$ cat config.mk
export PLATFORM = ihp-sg13g2
export DESIGN_NAME = exibe_sequencia
export DESIGN_NICKNAME = d
export VERILOG_FILES = /design/src/rtl/exibe_sequencia.sv
export SDC_FILE = /design/constraint.sdc
export NUM_CORES = 1
export LEC_CHECK = 0
export BUFFER_PORTS_ARGS = -buffer_cell sg13g2_buf_2
export CELL_PAD_IN_SITES_DETAIL_PLACEMENT = 1
export CELL_PAD_IN_SITES_GLOBAL_PLACEMENT = 2
export CORE_UTILIZATION = 34
export DETAILED_ROUTE_END_ITERATION = 6
export GPL_ROUTABILITY_DRIVEN = 0
export PLACE_DENSITY = 0.73
export RECOVER_POWER = 25
export SLEW_MARGIN = 30
export SYNTH_ARGS = -nofsm -noshare
export SYNTH_HDL_FRONTEND = slang
export SYNTH_SLANG_ARGS = --single-unit
$ cat constraint.sdc
create_clock -name i_clock -period 1.1 [get_ports i_clock]
set_input_delay 0.11 -clock i_clock [delete_from_list [all_inputs] [get_ports i_clock]]
set_output_delay 0.11 -clock i_clock [all_outputs]
set_load 0.1 [all_outputs]
$ cat src/rtl/exibe_sequencia.sv
// rtl/exibe_sequencia.sv - presents the stored memory-game sequence on the LEDs
module exibe_sequencia #(
  parameter int TEMPO_LIGADO  = 1000,
  parameter int TEMPO_APAGADO = 500
) (
  input  logic       i_clock,
  input  logic       i_reset,
  input  logic       i_iniciar,
  input  logic [3:0] i_limite,
  output logic [3:0] o_rom_endereco,
  input  logic [3:0] i_rom_dado,
  output logic [3:0] o_leds,
  output logic       o_exibindo,
  output logic       o_pronto,
  output logic [3:0] o_db_estado
);

  // Timer only has to reach the larger of the two phase lengths minus one.
  localparam int TMAX = (TEMPO_LIGADO > TEMPO_APAGADO) ? TEMPO_LIGADO : TEMPO_APAGADO;
  localparam int TW   = (TMAX > 1) ? $clog2(TMAX) : 1;
  localparam logic [TW-1:0] LIGADO_FIM  = TW'(TEMPO_LIGADO - 1);
  localparam logic [TW-1:0] APAGADO_FIM = TW'(TEMPO_APAGADO - 1);

  typedef enum logic [3:0] {
    INICIAL = 4'h0,
    BUSCA   = 4'h1,
    CARREGA = 4'h2,
    LIGA    = 4'h3,
    APAGA   = 4'h4,
    FIM     = 4'hF
  } estado_t;

  estado_t       r_estado;
  logic [3:0]    r_endereco;
  logic [3:0]    r_limite;
  logic [TW-1:0] r_timer;
  logic [3:0]    r_leds;
  logic          r_exibindo;
  logic          r_pronto;

  // Sequencer: walks addresses 0..limite, each item lit then blanked; all outputs registered.
  always_ff @(posedge i_clock or posedge i_reset) begin
    if (i_reset) begin
      r_estado   <= INICIAL;
      r_endereco <= 4'd0;
      r_limite   <= 4'd0;
      r_timer    <= '0;
      r_leds     <= 4'd0;
      r_exibindo <= 1'b0;
      r_pronto   <= 1'b0;
    end else begin
      r_pronto <= 1'b0;
      case (r_estado)
        INICIAL: begin
          if (i_iniciar) begin
            r_endereco <= 4'd0;
            r_limite   <= i_limite;
            r_exibindo <= 1'b1;
            r_estado   <= BUSCA;
          end
        end
        // ROM captures the stable address at the end of this cycle.
        BUSCA: r_estado <= CARREGA;
        CARREGA: begin
          r_leds   <= i_rom_dado;
          r_timer  <= '0;
          r_estado <= LIGA;
        end
        LIGA: begin
          if (r_timer == LIGADO_FIM) begin
            r_timer  <= '0;
            r_leds   <= 4'd0;
            r_estado <= APAGA;
          end else begin
            r_timer <= r_timer + 1'b1;
          end
        end
        APAGA: begin
          if (r_timer == APAGADO_FIM) begin
            r_timer <= '0;
            if (r_endereco == r_limite) begin
              r_exibindo <= 1'b0;
              r_pronto   <= 1'b1;
              r_estado   <= FIM;
            end else begin
              r_endereco <= r_endereco + 4'd1;
              r_estado   <= BUSCA;
            end
          end else begin
            r_timer <= r_timer + 1'b1;
          end
        end
        FIM:     r_estado <= INICIAL;
        default: r_estado <= INICIAL;
      endcase
    end
  end

  assign o_rom_endereco = r_endereco;
  assign o_leds         = r_leds;
  assign o_exibindo     = r_exibindo;
  assign o_pronto       = r_pronto;
  assign o_db_estado    = r_estado;

endmodule
$ cat ihp-sg13g2_excerpts/config.mk
# From ihp-sg13g2/config.mk (excerpt)
# A value set with ?= is a default, which the design's own settings replace.
export DONT_USE_CELLS += \
sg13g2_lgcp_1 \
sg13g2_sighold \
sg13g2_slgcp_1 \
sg13g2_dfrbp_2
export CORE_MARGIN ?= 17.5
export PLACE_DENSITY ?= 0.65
export MIN_ROUTING_LAYER    ?= Metal2
export MAX_ROUTING_LAYER    ?= Metal5
$ cat ihp-sg13g2_excerpts/tech.lef
# From ihp-sg13g2/lef/sg13g2_tech.lef (excerpt)
LAYER Metal1
  TYPE ROUTING ;
  DIRECTION HORIZONTAL ;
  PITCH 0.42 ;
  WIDTH 0.16 ;
END Metal1
LAYER Metal2
  TYPE ROUTING ;
  DIRECTION VERTICAL ;
  PITCH 0.48 ;
  WIDTH 0.20 ;
END Metal2
LAYER Metal3
  TYPE ROUTING ;
  DIRECTION HORIZONTAL ;
  PITCH 0.42 ;
  WIDTH 0.20 ;
END Metal3
LAYER Metal4
  TYPE ROUTING ;
  DIRECTION VERTICAL ;
  PITCH 0.48 ;
  WIDTH 0.20 ;
END Metal4
LAYER Metal5
  TYPE ROUTING ;
  DIRECTION HORIZONTAL ;
  PITCH 0.42 ;
  WIDTH 0.20 ;
END Metal5
# From ihp-sg13g2/lef/sg13g2_stdcell.lef (excerpt)
SITE CoreSite
  CLASS CORE ;
  SIZE 0.48 BY 3.78 ;
END CoreSite
$ cat ihp-sg13g2_excerpts/setRC.tcl
# From ihp-sg13g2/setRC.tcl (excerpt)
# kohm/um and pF/um, for estimates until the routed wires are extracted.
set_layer_rc -layer Metal2 -resistance 2.53519E-03 -capacitance 1.69121E-04
set_layer_rc -layer Metal3 -resistance 1.54329E-03 -capacitance 1.82832E-04
set_layer_rc -layer Metal4 -resistance 6.31424E-04 -capacitance 1.66454E-04
set_layer_rc -layer Metal5 -resistance 6.84051E-04 -capacitance 8.57431E-05
set_wire_rc -signal -resistance 2.07259E-03 -capacitance 1.73072E-04
set_wire_rc -clock -resistance 2.48603E-03 -capacitance 1.44812E-04
$ cat ihp-sg13g2_excerpts/cells.lib
/* Excerpt of the cell library that the flow read, with its values unchanged. Cells: for some kinds
   of gate, the type with the most instances after synthesis of run 1. It also covers part of the
   worst setup path after synthesis of run 1. Delay tables are given for some arcs of that path.
   Everything else is left out. */
/* ihp-sg13g2/lib/sg13g2_stdcell_typ_1p20V_25C.lib */
library (sg13g2_stdcell_typ_1p20V_25C) {
  delay_model : table_lookup;
  capacitive_load_unit (1,pf);
  leakage_power_unit : "1pW";
  time_unit : "1ns";
  voltage_unit : "1V";
  input_threshold_pct_fall : 50;
  input_threshold_pct_rise : 50;
  nom_temperature : 25;
  nom_voltage : 1.2;
  output_threshold_pct_fall : 50;
  output_threshold_pct_rise : 50;
  slew_lower_threshold_pct_fall : 20;
  slew_lower_threshold_pct_rise : 20;
  slew_upper_threshold_pct_fall : 80;
  slew_upper_threshold_pct_rise : 80;
  operating_conditions (sg13g2_stdcell_typ_1p20V_25C) {
    process : 1;
    temperature : 25;
    voltage : 1.2;
  }
  lu_table_template (TIMING_DELAY_7x7ds1) {
    variable_1 : input_net_transition;
    variable_2 : total_output_net_capacitance;
  }
  cell (sg13g2_and2_1) {
    area : 9.072;
    pin (X) {
      direction : "output";
      function : "(A*B)";
      timing () {
        related_pin : "B";
        timing_sense : positive_unate;
        timing_type : combinational;
        cell_fall (TIMING_DELAY_7x7ds1) {
          index_1 ("0.0186, 0.0966, 0.174, 0.3294, 0.6408, 1.263, 2.5074");
          index_2 ("0.001, 0.0234, 0.039, 0.0648, 0.108, 0.18, 0.3");
          values ( \
            "0.0614448, 0.117965, 0.153018, 0.210706, 0.306659, 0.466508, 0.732921", \
            "0.0973659, 0.155017, 0.190214, 0.247848, 0.344, 0.503835, 0.770086", \
            "0.120862, 0.179861, 0.215178, 0.272913, 0.36892, 0.528953, 0.795142", \
            "0.154212, 0.216689, 0.252002, 0.309939, 0.406068, 0.566132, 0.832455", \
            "0.199945, 0.269128, 0.304506, 0.362277, 0.458214, 0.618285, 0.88465", \
            "0.256306, 0.336777, 0.373573, 0.431159, 0.526749, 0.68673, 0.952606", \
            "0.325908, 0.424188, 0.463893, 0.524454, 0.62005, 0.77953, 1.04597" \
          );
        }
      }
    }
    pin (A) {
      direction : "input";
      capacitance : 0.00254256;
      rise_capacitance : 0.00254437;
      fall_capacitance : 0.00254074;
    }
    pin (B) {
      direction : "input";
      capacitance : 0.00253612;
      rise_capacitance : 0.0025895;
      fall_capacitance : 0.00248274;
    }
  }
  cell (sg13g2_buf_2) {
    area : 9.072;
    pin (X) {
      direction : "output";
      function : "A";
      timing () {
        related_pin : "A";
        timing_sense : positive_unate;
        timing_type : combinational;
        cell_rise (TIMING_DELAY_7x7ds1) {
          index_1 ("0.0186, 0.0966, 0.174, 0.3294, 0.6408, 1.263, 2.5074");
          index_2 ("0.001, 0.0468, 0.078, 0.1296, 0.216, 0.36, 0.6");
          values ( \
            "0.0560683, 0.126202, 0.169967, 0.241918, 0.362315, 0.562233, 0.895548", \
            "0.0935084, 0.164723, 0.20844, 0.280341, 0.400506, 0.601202, 0.934418", \
            "0.117733, 0.190429, 0.234213, 0.306203, 0.42641, 0.626761, 0.960431", \
            "0.152792, 0.229717, 0.272788, 0.344359, 0.46425, 0.664215, 0.997503", \
            "0.200937, 0.287749, 0.330368, 0.401223, 0.520785, 0.719891, 1.05289", \
            "0.26609, 0.368462, 0.411913, 0.48229, 0.601108, 0.800279, 1.13212", \
            "0.354724, 0.48041, 0.528316, 0.600564, 0.719995, 0.917843, 1.24889" \
          );
        }
      }
    }
    pin (A) {
      direction : "input";
      capacitance : 0.00261926;
      rise_capacitance : 0.002663;
      fall_capacitance : 0.00257552;
    }
  }
  cell (sg13g2_dfrbpq_1) {
    area : 48.9888;
    cell_leakage_power : 510.516;
    pin (Q) {
      direction : "output";
      function : "IQ";
    }
    pin (CLK) {
      direction : "input";
      capacitance : 0.00276968;
      rise_capacitance : 0.00296935;
      fall_capacitance : 0.00253673;
    }
    pin (D) {
      direction : "input";
      capacitance : 0.00141962;
      rise_capacitance : 0.00140953;
      fall_capacitance : 0.00142972;
    }
    pin (RESET_B) {
      direction : "input";
      capacitance : 0.00508666;
      rise_capacitance : 0.00509659;
      fall_capacitance : 0.00507838;
    }
    ff (IQ,IQN) {
      clear : "RESET_B'";
      clocked_on : "CLK";
      next_state : "D";
    }
  }
  cell (sg13g2_inv_1) {
    area : 5.4432;
    cell_leakage_power : 63.0032;
    pin (Y) {
      direction : "output";
      function : "!(A)";
    }
    pin (A) {
      direction : "input";
      capacitance : 0.00286745;
      rise_capacitance : 0.0029192;
      fall_capacitance : 0.00281571;
    }
  }
  cell (sg13g2_nand4_1) {
    area : 10.8864;
    cell_leakage_power : 91.5718;
    pin (Y) {
      direction : "output";
      function : "!(A*B*C*D)";
    }
    pin (A) {
      direction : "input";
      capacitance : 0.00287103;
      rise_capacitance : 0.00290247;
      fall_capacitance : 0.00283958;
    }
    pin (B) {
      direction : "input";
      capacitance : 0.00301034;
      rise_capacitance : 0.00310698;
      fall_capacitance : 0.00291369;
    }
    pin (C) {
      direction : "input";
      capacitance : 0.00302907;
      rise_capacitance : 0.00313842;
      fall_capacitance : 0.00291972;
    }
    pin (D) {
      direction : "input";
      capacitance : 0.00299934;
      rise_capacitance : 0.00312127;
      fall_capacitance : 0.00287742;
    }
  }
  cell (sg13g2_nor2_1) {
    area : 7.2576;
    cell_leakage_power : 82.9235;
    pin (Y) {
      direction : "output";
      function : "!(A+B)";
    }
    pin (A) {
      direction : "input";
      capacitance : 0.00304068;
      rise_capacitance : 0.00301218;
      fall_capacitance : 0.00306918;
    }
    pin (B) {
      direction : "input";
      capacitance : 0.00291906;
      rise_capacitance : 0.00299277;
      fall_capacitance : 0.00284534;
    }
  }
  cell (sg13g2_o21ai_1) {
    area : 9.072;
    cell_leakage_power : 126.64;
    pin (Y) {
      direction : "output";
      function : "!((A1+A2)*B1)";
    }
    pin (A1) {
      direction : "input";
      capacitance : 0.00337155;
      rise_capacitance : 0.00346418;
      fall_capacitance : 0.00327892;
    }
    pin (A2) {
      direction : "input";
      capacitance : 0.0033406;
      rise_capacitance : 0.00352754;
      fall_capacitance : 0.00315366;
    }
    pin (B1) {
      direction : "input";
      capacitance : 0.00320963;
      rise_capacitance : 0.00329962;
      fall_capacitance : 0.00311964;
    }
  }
}
Yosys cells after proc, flatten, opt, wreduce, memory -nomap -nowiden
Index checks and enable logic that the tools add are counted.
Word-level totals
  register bits after elaboration: 28
  output and inout port bits: 14
Operators by class
  add/subtract/negate cells: 2
  eq/ne operators: 12
  mux-type cells: 21
  reductions and logical operators: 9
Operators with widths (number)
  two-way mux 4 bit: 8
  one-hot mux 10 bit (3 select lines): 1
  two-way mux 10 bit: 2
  one-hot mux 4 bit (5 select lines): 1
  one-hot mux 4 bit (2 select lines): 2
  adder 10 x 1 -> 10 bit, second input constant: 1
  == test 10 bit, second input constant: 1
  == test 10 x 9 -> 1 bit, second input constant: 1
  inequality test 2 bit, second input constant: 5
  == test 4 x 2 -> 1 bit, second input constant: 2
  AND reduction 4 bit: 2
  two-way mux 1 bit: 6
  adder 4 x 1 -> 4 bit, second input constant: 1
  == test 4 x 1 -> 1 bit, second input constant: 1
  == test 4 x 3 -> 1 bit, second input constant: 1
  == test 4 bit: 1
  logical NOT 4 bit: 1
  AND reduction 2 bit: 2
  nonzero test 2 bit: 2
  AND reduction 3 bit: 1
  nonzero test 3 bit: 1
  one-hot mux 1 bit (2 select lines): 1

Logic depth before layout (Yosys ltp)
Gate-level depths: netlist of run 1.
  depth in word-level cells: 4
  gate-level depth with buffers: 7
  depth with buffers taken out: 5

Least setup slack after synthesis of run 1
No wires, ideal clock.
  path type: flip-flop to flip-flop
  from: register r_estado[1], in the netlist o_db_estado[1]
  to: register r_timer[9]
  data arrival time: 1320 ps
  data required time: 983 ps
  slack: -337 ps
  stages on the path, launching flop included: 8
  buffers on the path: 2
  cell sequence: dfrbpq_1 > buf_8 > nor2b_1 > a21o_1 > buf_2 > nand4_1 > xnor2_1 > and2_1
Between the ends
  longest elaborated chain between the ends: 2
Ends and longest elaborated chain
  from (decl): line 33  | estado_t r_estado;
  from (signal assigned): line 44  | r_estado <= INICIAL;
  from (signal assigned): line 59  | r_estado <= BUSCA;
  from (signal assigned): line 63  | BUSCA: r_estado <= CARREGA;
  == test 4 x 3 -> 1 bit / == test 4 x 2 -> 1 bit (equally long branches): line 53  | case (r_estado)
  one-hot mux 10 bit (3 select lines) / nonzero test 3 bit (equally long branches)
  to (signal assigned): line 75  | r_timer <= r_timer + 1'b1;
  to (signal assigned): line 90  | r_timer <= r_timer + 1'b1;
  to (decl): line 36  | logic [TW-1:0] r_timer;
Parallel ways exist; a longest one is shown, timed or not.
A chain may end at the register's enable or synchronous reset.

Worst setup path in the final report of run 1
  from: register r_timer[0]
  to: register r_estado[2], in the netlist o_db_estado[2]
Between the ends
  longest elaborated chain between the ends: 3
Ends and longest elaborated chain
  == test 10 x 9 -> 1 bit / == test 10 bit (equally long branches): line 79, 70
  inequality test 2 bit (no line)
  AND reduction 3 bit (no line) (*)
  to (signal assigned): line 84  | r_estado <= FIM;
  to (signal assigned): line 87  | r_estado <= BUSCA;
  to (signal assigned): line 93  | FIM: r_estado <= INICIAL;
Every way passes the cells marked *; elsewhere a longest branch is shown, timed or not.

Use of the excerpt's cells after synthesis of run 1
Instances and area
  dfrbpq_1: number 28, total area 1371.7 µm²
  nor2_1: number 12, total area 87.1 µm²
  nand4_1: number 9, total area 98.0 µm²
  o21ai_1: number 9, total area 81.6 µm²
  inv_1: number 9, total area 49.0 µm²
  and2_1: number 5, total area 45.4 µm²
  buf_2: number 2, total area 18.1 µm²
  other types (23): number 81, total area 937.9 µm²
  all cells: number 155, total area 2688.8 µm²

Cell delays on the worst setup path before layout of run 1
No wires, ideal clock.
Launch
  path type: flip-flop to flip-flop
  launch clock arrival: 0.0000 ns
Arcs
  dfrbpq_1: pins CLK->Q, edges rise->rise, input slew 0.0000 ns, load capacitance 0.1087 pF, arc delay 0.4492 ns, output arrival 0.4492 ns
  buf_8: pins A->X, edges rise->rise, input slew 0.4451 ns, load capacitance 0.0295 pF, arc delay 0.1849 ns, output arrival 0.6341 ns
  nor2b_1: pins B_N->Y, edges rise->rise, input slew 0.0464 ns, load capacitance 0.0121 pF, arc delay 0.1490 ns, output arrival 0.7832 ns
  a21o_1: pins B1->X, edges rise->rise, input slew 0.1685 ns, load capacitance 0.0027 pF, arc delay 0.1119 ns, output arrival 0.8950 ns
  buf_2: pins A->X, edges rise->rise, input slew 0.0398 ns, load capacitance 0.0305 pF, arc delay 0.1116 ns, output arrival 1.0067 ns
  nand4_1: pins C->Y, edges rise->fall, input slew 0.0728 ns, load capacitance 0.0051 pF, arc delay 0.1299 ns, output arrival 1.1365 ns
  xnor2_1: pins B->Y, edges fall->fall, input slew 0.0999 ns, load capacitance 0.0025 pF, arc delay 0.1110 ns, output arrival 1.2476 ns
  and2_1: pins B->X, edges fall->fall, input slew 0.0399 ns, load capacitance 0.0014 pF, arc delay 0.0724 ns, output arrival 1.3199 ns
End of the path
  data arrival time: 1.3199 ns
  data required time: 0.9830 ns
  slack: -0.3369 ns

==> summary.md, run 1 <==
| Metric | Value |
|---|---|
| Clock transition at path regs | roughly 0.050 ns |
| Via count | roughly 1400 |
| Slowest cell delay on critical path | 0.20 ns |
| DRT Wirelength | between 5000 and 6000 um |
| Crit start category | flop |
| Sequential Area | about 0.0014 mm^2 |
| Clock root cell | buf_4 |
| Metal3 WL | about 2300 um |
| Port-buffer cells | 24 |
| Wirelength per Cell | 25.4 um |
| FP Rows | 23 |
| # Max-Cap Violations | 0 |
| VDD IR max | 4360 uV |
| Power consumption | roughly 0.0018 W |
| # Taps | 0 |
| Clock tree buffer depth | 2 |
| Relative slew slack | 0.887 |
| Vias per cell | roughly 6.0 |
| Worst Setup End Kind | flop |
| Area share of the largest cell type after synthesis | 0.510 |
| Metal2 wire length | roughly 3400 um |
| Crit path DAT | ~1.2 ns |
| P_sw | roughly 0.00027 W |
| Area Overhead vs Synth | 25.2% |
| Crit path required time | ~1.2 ns |
| Hold-fix buffers, CTS | 0 |
| CP cell instances | buf_1 > nand4_1 > nor4_2 > buf_8 > or2_1 > nand2_2 > o21ai_1 |
| Final min period | 1.12 ns |
| # diodes | 0 |
| Final setup viols | 5 |
| Commonest non-fill, non-tap cell in the layout | buf_1 |
| Seq cells post-synth | 28 |
| First-pass GRT wire length | between 9000 and 10000 um |
| Initial Util | 0.350 |
| Core ar. | 0.00768 mm^2 |
| Status | complete, but fails checks |
| Die area | 0.0154 mm^2 |
| Failing checks | negative setup slack |
| Layout cell share with drive strength beyond 1 | 0.253 |
| Die Span Y | about 120 um |
| Critical path's top delay family | simple AND/OR/NAND/NOR gates |
| Class of the most critical setup path | flop to flop |
| Leakage | around 270 nW |
| Synth warn | 1 |
| Clk_skew | around 0.0081 ns |
| Clk sinks | 28 |
| Final worst setup slack | -0.0165 ns |
| Max-slew violation count | 0 |
| Vias in the first global route | around 1500 |
| Switching share of power | 0.149 |
| DP HPWL | about 4500 um |
| Sequential share of power | 0.733 |
| CTS HTree Levels | 2 |
| Fin nets | 239 |
| Maximum clock rate | 0.896 GHz |
| Final hold violation count | 0 |
| 1st-pass router iterations | 4 |
| DIE WIDTH | 124 um |
| Syn Area/Cell | roughly 17 um^2 |
| Post-DRT Antenna Nets | 0 |
| RSZ-0062 raised after global routing | yes |
| Routed wl Metal4 | between 40 and 50 um |
| Worst-Skew Late Latency | around 0.2 ns |
| Post-Syn Nets | between 150 and 200 |
| Final core occ | 0.439 |
| Total GRT Usage | 0.0526 |
| Crit path max fanout | 7 |
| Commonest cells after routing, fill and taps aside | buf_1 (45), buf_2 (27), dfrbpq_1 (15) |
| Pre-CTS setup slack | -0.0458 ns |
| Setup TNS | -0.0481 ns |
| Int Pwr | approximately 0.0015 W |
| CTS buffer count | 5 |
| DRC | 0 |
| Final global-route overflow total | 0 |
| Layout fillers | around 550 |
| Crit share post-route | 1.02 |
| Initial antenna violation count | 0 |
| Post-synthesis sequential area ratio | 0.510 |
| Crit path buf inv count | 2 |
| Boundary Pins | 25 |
| Pwr Density | approximately 540 mW/mm^2 |
| Synth area leader | dfrbpq_1 |
| Mapped Cells | roughly 160 |
| Largest net degree at the start of global routing | 9 |
| CTS tree | built |
| Multi-input gate area | approximately 0.0013 mm^2 |
| Max-fanout violation count | 0 |
| Mapped Area | about 0.0027 mm^2 |
| Hold Crit Class | primary input to flop |
| Initial drt markers | 39 |
| Slew @ Worst Pin | 0.284 ns |
| Slowest-stage cell, CP | dfrbpq_2 |
| Top post-synthesis cells by area | dfrbpq_1 (51%), xor2_1 (4.3%), nand4_1 (3.6%) |
| Comb power frac | 0.035 |
| Cell variety after synth | 30 |
| Clock power frac | 0.232 |
-- sequential cells by signal, summed over array words and instances (netlist names) --
signal	flops
o_db_estado	4
o_exibindo	1
o_rom_endereco	4
r_limite	4
o_pronto	1
r_timer	10
o_leds	4
-- timing repair --
action	in CTS	in global routing
gates cloned	0	0
setup buffers	5	8
pin swaps	9	15
setup endpoints to repair	20	21
resized for setup	7	6
-- kinds of logic (layout without fill, tap and decap cells) --
| logic type | count (synthesis) | after routing | share of synthesized area |
|---|---|---|---|
| AO/OA/AOI/OAI | 24 | 24 | 0.0917 |
| XOR/XNOR | 14 | 14 | 0.0756 |
| buffers and inverters | 13 | 87 | 0.0364 |
| flip-flops | 28 | 28 | 0.510 |
| multiplexers | 4 | 4 | 0.0270 |
| AND/OR/NAND/NOR | 72 | 72 | 0.259 |
-- final timing paths --
| path | start | end | cells after the start | slack [ns] |
|---|---|---|---|---|
| min in group asynchronous | i_reset | o_rom_endereco[3]$_DFFE_PP0P_ | 2 | 0.23 |
| min reg2reg | o_exibindo$_DFFE_PP0P_ | o_exibindo$_DFFE_PP0P_ | 1 | 0.31 |
| min | i_rom_dado[0] | o_leds[0]$_DFFE_PP0P_ | 3 | 0.08 |
| max in group asynchronous | i_reset | o_pronto$_DFF_PP0_ | 3 | 0.56 |
| max | r_timer[0]$_DFFE_PP0P_ | o_db_estado[2]$_DFFE_PP0P_ | 7 | -0.02 |
| max reg2reg | r_timer[0]$_DFFE_PP0P_ | o_db_estado[2]$_DFFE_PP0P_ | 7 | -0.02 |
-- power groups by stage --
stage	Clock (W)	Sequential, W	Combinational [W]
6_report	0.000422	0.00133	0.0000631
5_1_grt	0.000476	0.00133	0.0000672
4_1_cts	0.000433	0.00133	0.0000643
3_5_place_dp	0	0.00134	0.0000644
3_3_place_gp	0	0.00134	0.0000632
2_1_floorplan	0	0.00137	0.0000129
-- metrics by stage --
stage                     cells  hold slack, ns  instance area, um^2
final                       229          0.0838                 3370
after global routing        229          0.0794                 3370
after CTS                   221          0.0769                 3300
after detailed placement    208           0.293                 3150
after global placement      208           0.287                 3150
after floorplan             155           0.221                 2730
-- routing by layer --
metal	share of wire	track usage	vias to the layer above
Metal5	0	0	-
Metal3	0.40	0.0764	10
Metal4	0.0074	0	0
Metal2	0.59	0.143	638
Metal1	-	-	717
-- cells in the mapped netlist --
library cell,count
buf_2,2
nor4_2,1
a21oi_1,5
or2_1,2
xnor2_1,6
nor3_1,6
and4_1,2
o21ai_1,9
and2_1,5
mux2_1,4
nand2_2,1
nand2b_1,3
or3_1,3
xor2_1,8
inv_1,9
nand4_1,9
nand2_1,7
nor2_2,1
nor2_1,12
a22oi_1,5
or4_1,1
dfrbpq_1,28
nand3_1,9
and3_1,3
a221oi_1,1
nand3b_1,2
a21o_1,4
buf_8,1
buf_1,1
nor2b_1,5
-- final cells by class --
class                           count  area share
Clock buffer                        8      0.0280
Inverter                            9      0.0145
Multi-Input combinational cell    114       0.373
Timing Repair Buffer               70       0.170
Sequential cell                    28       0.414
-- worst min-delay path, delay by kind of cell --
kind / cells / cell delay (ns)
AOI/OAI and AO/OA: 1 / 0.06
buffers and inverters: 2 / 0.09
(Power assumes the default switching activity.)
==> inputs of run 2 (changes only) <==
--- a/config.mk
+++ b/config.mk
@@ -5,11 +5,11 @@
 export SDC_FILE = /design/constraint.sdc
 export NUM_CORES = 1
 export LEC_CHECK = 0
-export BUFFER_PORTS_ARGS = -buffer_cell sg13g2_buf_2
 export CELL_PAD_IN_SITES_DETAIL_PLACEMENT = 1
 export CELL_PAD_IN_SITES_GLOBAL_PLACEMENT = 2
-export CORE_UTILIZATION = 34
+export CORE_UTILIZATION = 37
 export DETAILED_ROUTE_END_ITERATION = 6
+export DONT_BUFFER_PORTS = 1
 export GPL_ROUTABILITY_DRIVEN = 0
 export PLACE_DENSITY = 0.73
 export RECOVER_POWER = 25
==> run 2 against run 1 <==
- the run still ends with negative setup slack unresolved
- sequential share of layout area decreased by 0.18 points
- global-route usage increased by 0.52 points
- combinational power decreased by 16%
- count of clock-buffer cells in the layout unchanged
- critical path type unchanged
- largest power group unchanged
==> summary.md, run 2 (synthesis gave the netlist of run 1 again) <==
| Metric | Value |
|---|---|
| Die area | 0.0145 mm^2 (-5.9%) |
| Pwr Density | 535 mW/mm^2 (-0.74%) |
| Largest Register | r_timer |
| Crit start category | flop |
| CP cell instances | buf_8 > nand4_1 > nor4_2 > buf_8 > or2_1 > nand2_2 > o21ai_1 |
| Critical path's top delay family | simple AND/OR/NAND/NOR gates |
| Clock root cell | buf_4 |
| Post-Layout Cell Count | 223 (-2.6%) |
| Max-slew violation count | 0 (unchanged) |
| Worst r2r dst | o_db_estado[1]$_DFFE_PP0P_ |
| Final min period | 1.19 ns (+0.0747 ns) |
| # diodes | 0 (unchanged) |
| Relative slew slack | 0.820 (-0.0663) |
| FP Rows | 22 (-4.3%) |
| Leakage | 225 nW (-15%) |
| Worst-Skew Late Latency | 0.20 ns (about the same) |
| CTS HTree Levels | 2 (unchanged) |
| Initial antenna violation count | 0 (unchanged) |
| Metal2 wire length | 3370 um (-2.1%) |
| Maximum clock rate | 0.839 GHz (-6.3%) |
| Most frequent CP cell | buf_8 |
| CTS buffer count | 5 (unchanged) |
| Initial Util | 0.381 (+0.0304) |
| Largest net degree at the start of global routing | 9 (unchanged) |
| Worst Setup End Kind | flop |
| Wirelength per Cell | 26.3 um (+3.3%) |
| Clk sinks | 28 (unchanged) |
| Slew @ Worst Pin | 0.451 ns (+0.166 ns) |
| CTS tree | built |
| Vias in the first global route | 1420 (-4.2%) |
| Slowest-stage cell, CP | dfrbpq_2 |
| FF-to-FF setup slack | -0.09 ns (-0.07 ns) |
| Fin area | 0.00337 mm^2 (about the same) |
| Clk_skew | 0.00545 ns (-0.00260 ns) |
| Vias per cell | 6.08 (+1.9%) |
| Status | complete, but fails checks |
| Post-DP Area | 0.00306 mm^2 (-2.6%) |
| # Max-Cap Violations | 0 (unchanged) |
| # Taps | 0 (unchanged) |
| Crit path max fanout | 7 (unchanged) |
| Routed wl Metal4 | 102 um (+140%) |
| Final setup viols | 17 (+12) |
| Power consumption | 0.00180 W (-0.69%) |
| 1st-pass router iterations | 4 (unchanged) |
| Core ar. | 0.00707 mm^2 (-8.0%) |
| DRT Wirelength | 5850 um (+0.57%) |
| Clock transition at path regs | 0.05 ns (about the same) |
| Hold Crit Class | primary input to flop |
| Failing checks | negative setup slack |
| DRC | 0 (unchanged) |
| Worst R2R Path Depth | 7 (unchanged) |
| Total GRT Usage | 0.0578 (+0.00521) |
| Initial drt markers | 45 (+15%) |
| Crit path buf inv count | 2 (unchanged) |
| Commonest non-fill, non-tap cell in the layout | buf_1 |
| Crit path DAT | 1.26 ns (+0.08 ns) |
| Area Overhead vs Synth | 25.3% (about the same) |
| Max-fanout violation count | 0 (unchanged) |
| Port-buffer cells | 0 (-100%) |
| Top sig layer | Metal5 |
| Worst Hold End | o_leds[0]$_DFFE_PP0P_ |
| Metal3 WL | 2380 um (+1.6%) |
| Via count | 1355 (-0.73%) |
| Largest register FFs | 10 (unchanged) |
| First-pass GRT wire length | 9220 um (+0.16%) |
| Clock tree buffer depth | 2 (unchanged) |
| Die Span Y | 120 um (-3.0%) |
| Crit path required time | 1.16 ns (about the same) |
| Pre-CTS setup slack | -0.109 ns (-0.0633 ns) |
| VDD IR max | 4500 uV (+3.2%) |
| Crit share post-route | 1.08 (+0.0679) |
| Commonest cells after routing, fill and taps aside | buf_1 (47), dfrbpq_1 (18), buf_2 (14) |
| Layout fillers | 506 (-7.7%) |
| Class of the most critical setup path | flop to flop |
| Final worst setup slack | -0.0913 ns (-0.0747 ns) |
| Layout cell share with drive strength beyond 1 | 0.224 (-0.0291) |
| Min-Delay Startpoint | i_rom_dado[0] |
| DP HPWL | 4570 um (+0.48%) |
| WHS Path Cells | 2 (-1) |
| Fin nets | 233 (-2.5%) |
| RSZ-0062 raised after global routing | yes |
| Placed insts | 197 (-5.3%) |
| DIE WIDTH | 120 um (-3.0%) |
| Post-DRT Antenna Nets | 0 (unchanged) |
| Final global-route overflow total | 0 (unchanged) |
| Hold-fix buffers, CTS | 0 (unchanged) |
| Slowest cell delay on critical path | 0.21 ns (about the same) |
| Boundary Pins | 25 (unchanged) |
| Hold slack | 0.0205 ns (-0.0633 ns) |
| Levels on crit path | 7 (unchanged) |
| Final hold violation count | 0 (unchanged) |
| Reg-to-reg startpoint | r_timer[1]$_DFFE_PP0P_ |
==> run 2: changes by cell type in the layout (fill, tap and decap cells not counted), moves of 2 or more <==
cell,previous run,this run
buf_4,5,7
buf_2,27,14
dfrbpq_1,15,18
dfrbpq_2,13,10
buf_1,45,47
buf_8,1,4
==> run 2: worst max path at each step <==
stage | start | end
after floorplan | o_db_estado[1]$_DFFE_PP0P_ | r_timer[4]$_DFFE_PP0P_
after global placement | r_timer[8]$_DFFE_PP0P_ | r_timer[8]$_DFFE_PP0P_
after detailed placement | r_timer[7]$_DFFE_PP0P_ | o_leds[2]$_DFFE_PP0P_
after CTS | r_timer[5]$_DFFE_PP0P_ | o_db_estado[1]$_DFFE_PP0P_
after global routing | r_timer[0]$_DFFE_PP0P_ | r_timer[8]$_DFFE_PP0P_
final | r_timer[1]$_DFFE_PP0P_ | o_db_estado[1]$_DFFE_PP0P_
==> run 2: final cells by class <==
cell class | instances | area, um^2 | share of cell area
timing repair buffer | 64 | 570 | 0.169
clock buffer | 8 | 94.3 | 0.0280
sequential | 28 | 1390 | 0.412
inverter | 9 | 49.0 | 0.0145
multi-input combinational | 114 | 1270 | 0.376
==> run 2: repair_timing <==
item,CTS,global route
gates resized for setup,5,14
setup buffers,9,11
setup endpoints to repair,20,25
pin swaps,16,15
==> run 2: where the power goes <==
group	total [W]	switching [W]	internal (W)
registers	0.00133	0.00000223	0.00133
clock network	0.000422	0.000223	0.000199
logic	0.0000529	0.0000433	0.00000955
==> run 2: per-layer routing <==
| layer | global-route usage | vias to the layer above |
|---|---|---|
| Metal1 | - | 699 |
| Metal2 | 0.153 | 626 |
| Metal3 | 0.0860 | 28 |
| Metal4 | 0 | 2 |
| Metal5 | 0 | - |
==> run 2: stage by stage <==
step | TNS, ns | util
final | -0.850 | 0.477
after global routing | -2.42 | 0.477
after CTS | -0.584 | 0.459
after detailed placement | -1.01 | 0.434
after global placement | -0.356 | 0.434
after floorplan | -0.491 | -
==> run 2: worst register-to-register path, stage delays in order (launching register included) <==
cell and delay, ns:
dfrbpq_2 0.21, buf_8 0.07, nand4_1 0.13, nor4_2 0.19, buf_8 0.13, or2_1 0.12
nand2_2 0.10, o21ai_1 0.11
==> inputs of run 3 (changes only) <==
--- a/config.mk
+++ b/config.mk
@@ -13,6 +13,8 @@
 export GPL_ROUTABILITY_DRIVEN = 0
 export PLACE_DENSITY = 0.73
 export RECOVER_POWER = 25
+export REMOVE_ABC_BUFFERS = 1
+export SETUP_SLACK_MARGIN = 0.2
 export SLEW_MARGIN = 30
 export SYNTH_ARGS = -nofsm -noshare
 export SYNTH_HDL_FRONTEND = slang
==> run 3 against run 2 <==
- the run still ends with negative setup slack unresolved
- clock power is 8.8% lower
- count of clock-buffer cells in the layout is 3 lower
- largest cell class unchanged
- register-to-register slack better by 0.05 ns
- worst hold slack better by 0.0066 ns
- combinational power is 3% lower
- utilization is 0.92 points higher
==> summary.md, run 3 (synthesis gave the netlist of run 1 again) <==
| Metric | Value |
|---|---|
| Status | complete, but fails checks |
| Failing checks | negative setup slack |
| Die Span Y | 120 um (unchanged) |
| Largest Register | r_timer |
| Worst Setup End Kind | flop |
| Fin nets | 239 (+2.6%) |
| Layout cell share with drive strength beyond 1 | 0.292 (+0.0678) |
| Power consumption | 0.00177 W (-2.0%) |
| Comb power frac | 0.029 (about the same) |
| Post-DRT Antenna Nets | 0 (unchanged) |
| Largest register FFs | 10 (unchanged) |
| Slowest-stage cell, CP | or4_1 |
| Final setup viols | 11 (-6) |
| Relative slew slack | 0.828 (+0.00807) |
| Final min period | 1.14 ns (-0.0466 ns) |
| Max-slew violation count | 0 (unchanged) |
| Clock tree buffer depth | 2 (unchanged) |
| Initial drt markers | 40 (-11%) |
| Port-buffer cells | 0 (unchanged) |
| Crit path required time | 1.18 ns (+0.02 ns) |
| RSZ-0062 raised after global routing | yes |
| Final worst setup slack | -0.0447 ns (+0.0466 ns) |
| Largest net degree at the start of global routing | 9 (unchanged) |
| Crit path DAT | 1.23 ns (-0.03 ns) |
| Sequential share of power | 0.753 (+0.016) |
| Crit start category | flop |
| Crit share post-route | 1.04 (-0.0423) |
| Crit path max fanout | 6 (-1) |
| Final global-route overflow total | 0 (unchanged) |
| Maximum clock rate | 0.874 GHz (+4.1%) |
| Int Pwr | 0.00151 W (-1.9%) |
| # Max-Cap Violations | 0 (unchanged) |
| Area Overhead vs Synth | 27.7% |
| Metal3 WL | 2540 um (+6.9%) |
| Layout fillers | 504 (-0.40%) |
| Vias in the first global route | 1503 (+5.8%) |
| Total GRT Usage | 0.0596 (+0.00186) |
| DP HPWL | 4520 um (-1.0%) |
| Hold Crit Class | primary input to flop |
| Final hold violation count | 0 (unchanged) |
| FP Rows | 22 (unchanged) |
| CP cell instances | nand3_1 > buf_1 > or4_1 > a21o_2 > a22oi_1 > inv_1 |
| # diodes | 0 (unchanged) |
| Via count | 1370 (+1.1%) |
| Class of the most critical setup path | flop to flop |
| Commonest non-fill, non-tap cell in the layout | buf_1 |
| P_sw | 0.000261 W (-2.6%) |
| Core ar. | 0.00707 mm^2 (unchanged) |
| First-pass GRT wire length | 9550 um (+3.5%) |
| Clk_skew | 0.00371 ns (-0.00175 ns) |
| Clk sinks | 28 (unchanged) |
| Final core occ | 0.486 (+0.00925) |
| Slew @ Worst Pin | 0.430 ns (-0.0202 ns) |
| Crit path buf inv count | 2 (unchanged) |
| # Taps | 0 (unchanged) |
| Die area | 0.0145 mm^2 (unchanged) |
| Setup TNS | -0.295 ns (+0.554 ns) |
| CTS tree | built |
| Vias per cell | 6.06 (-0.24%) |
| Commonest cells after routing, fill and taps aside | buf_1 (48), buf_2 (16), dfrbpq_2 (15) |
| CTS HTree Levels | 2 (unchanged) |
| CTS buffer count | 5 (unchanged) |
| Clock root cell | buf_4 |
| Initial antenna violation count | 0 (unchanged) |
| Worst-Skew Late Latency | 0.20 ns (about the same) |
| Metal2 wire length | 3260 um (-3.3%) |
| Routed wl Metal4 | 178 um (+75%) |
| DIE WIDTH | 120 um (unchanged) |
| Critical path's top delay family | simple AND/OR/NAND/NOR gates |
| VDD IR max | 4420 uV (-1.9%) |
| DRT Wirelength | 5980 um (+2.1%) |
| Leakage | 223 nW (-0.98%) |
| Clock transition at path regs | 0.05 ns (about the same) |
| 1st-pass router iterations | 4 (unchanged) |
| Pre-CTS setup slack | -0.101 ns (+0.00777 ns) |
| Wirelength per Cell | 26.4 um (+0.73%) |
| Boundary Pins | 25 (unchanged) |
| Slowest cell delay on critical path | 0.23 ns (+0.02 ns) |
| Pwr Density | 514 mW/mm^2 (-3.9%) |
| Clock power frac | 0.218 (-0.016) |
| Switching share of power | 0.148 (-0.000841) |
| DRC | 0 (unchanged) |
| Initial Util | 0.381 (unchanged) |
| Max-fanout violation count | 0 (unchanged) |
run 3: cell types whose count changed in the layout (fill, tap and decap cells not counted), sizes merged:
cell / previous run / this run
buf: 72 / 75
run 3: cell type report:
cell class,instances,area (um^2),share of cell area
clock buffer,5,72.6,0.0211
inverter,9,49.0,0.0143
multi-input combinational,114,1300,0.378
sequential,28,1400,0.407
timing repair buffer,70,617,0.180
run 3: through the flow:
stage,hold WS [ns],cell area (um^2),cells
2_1_floorplan,0.221,2640,151
3_3_place_gp,0.226,3040,199
3_5_place_dp,0.232,3040,199
4_1_cts,0.0206,3340,219
5_1_grt,0.0215,3430,226
6_report,0.0271,3430,226
run 3: timing repair:
item | 4_1_cts | 5_1_grt
resized for setup | 33 | 19
hold buffers | 0 | 0
setup buffers | 15 | 7
hold endpoints to repair | 0 | 0
endpoints found under the setup margin | 34 | 33
pin swaps | 33 | 23
run 3: worst paths after layout:
kind / slack (ns) / depth (start not counted) / endpoint / from
max in group asynchronous: 0.58 / 3 / r_timer[6]$_DFFE_PP0P_ / i_reset
hold / removal: 0.03 / 2 / o_leds[1]$_DFFE_PP0P_ / i_rom_dado[1]
hold reg to reg: 0.31 / 2 / r_timer[1]$_DFFE_PP0P_ / r_timer[1]$_DFFE_PP0P_
setup / recovery: -0.04 / 6 / o_leds[0]$_DFFE_PP0P_ / r_timer[5]$_DFFE_PP0P_
setup reg to reg: -0.04 / 6 / o_leds[0]$_DFFE_PP0P_ / r_timer[5]$_DFFE_PP0P_
min in group asynchronous: 0.17 / 1 / r_limite[3]$_DFFE_PP0P_ / i_reset
run 3: layer usage:
layer / GRT usage / part of all wire / vias to the layer above
Metal3: 0.0933 / 0.43 / 29
Metal2: 0.150 / 0.54 / 630
Metal5: 0 / 0 / -
Metal1: - / - / 711
Metal4: 0.00165 / 0.030 / 0
run 3: power by group through the flow:
stage	sequential [W]	clock, W	combinational [W]
6_report	0.00133	0.000385	0.0000513
5_1_grt	0.00133	0.000440	0.0000547
4_1_cts	0.00133	0.000392	0.0000523
3_5_place_dp	0.00134	0	0.0000520
3_3_place_gp	0.00134	0	0.0000509
2_1_floorplan	0.00136	0	0.0000129
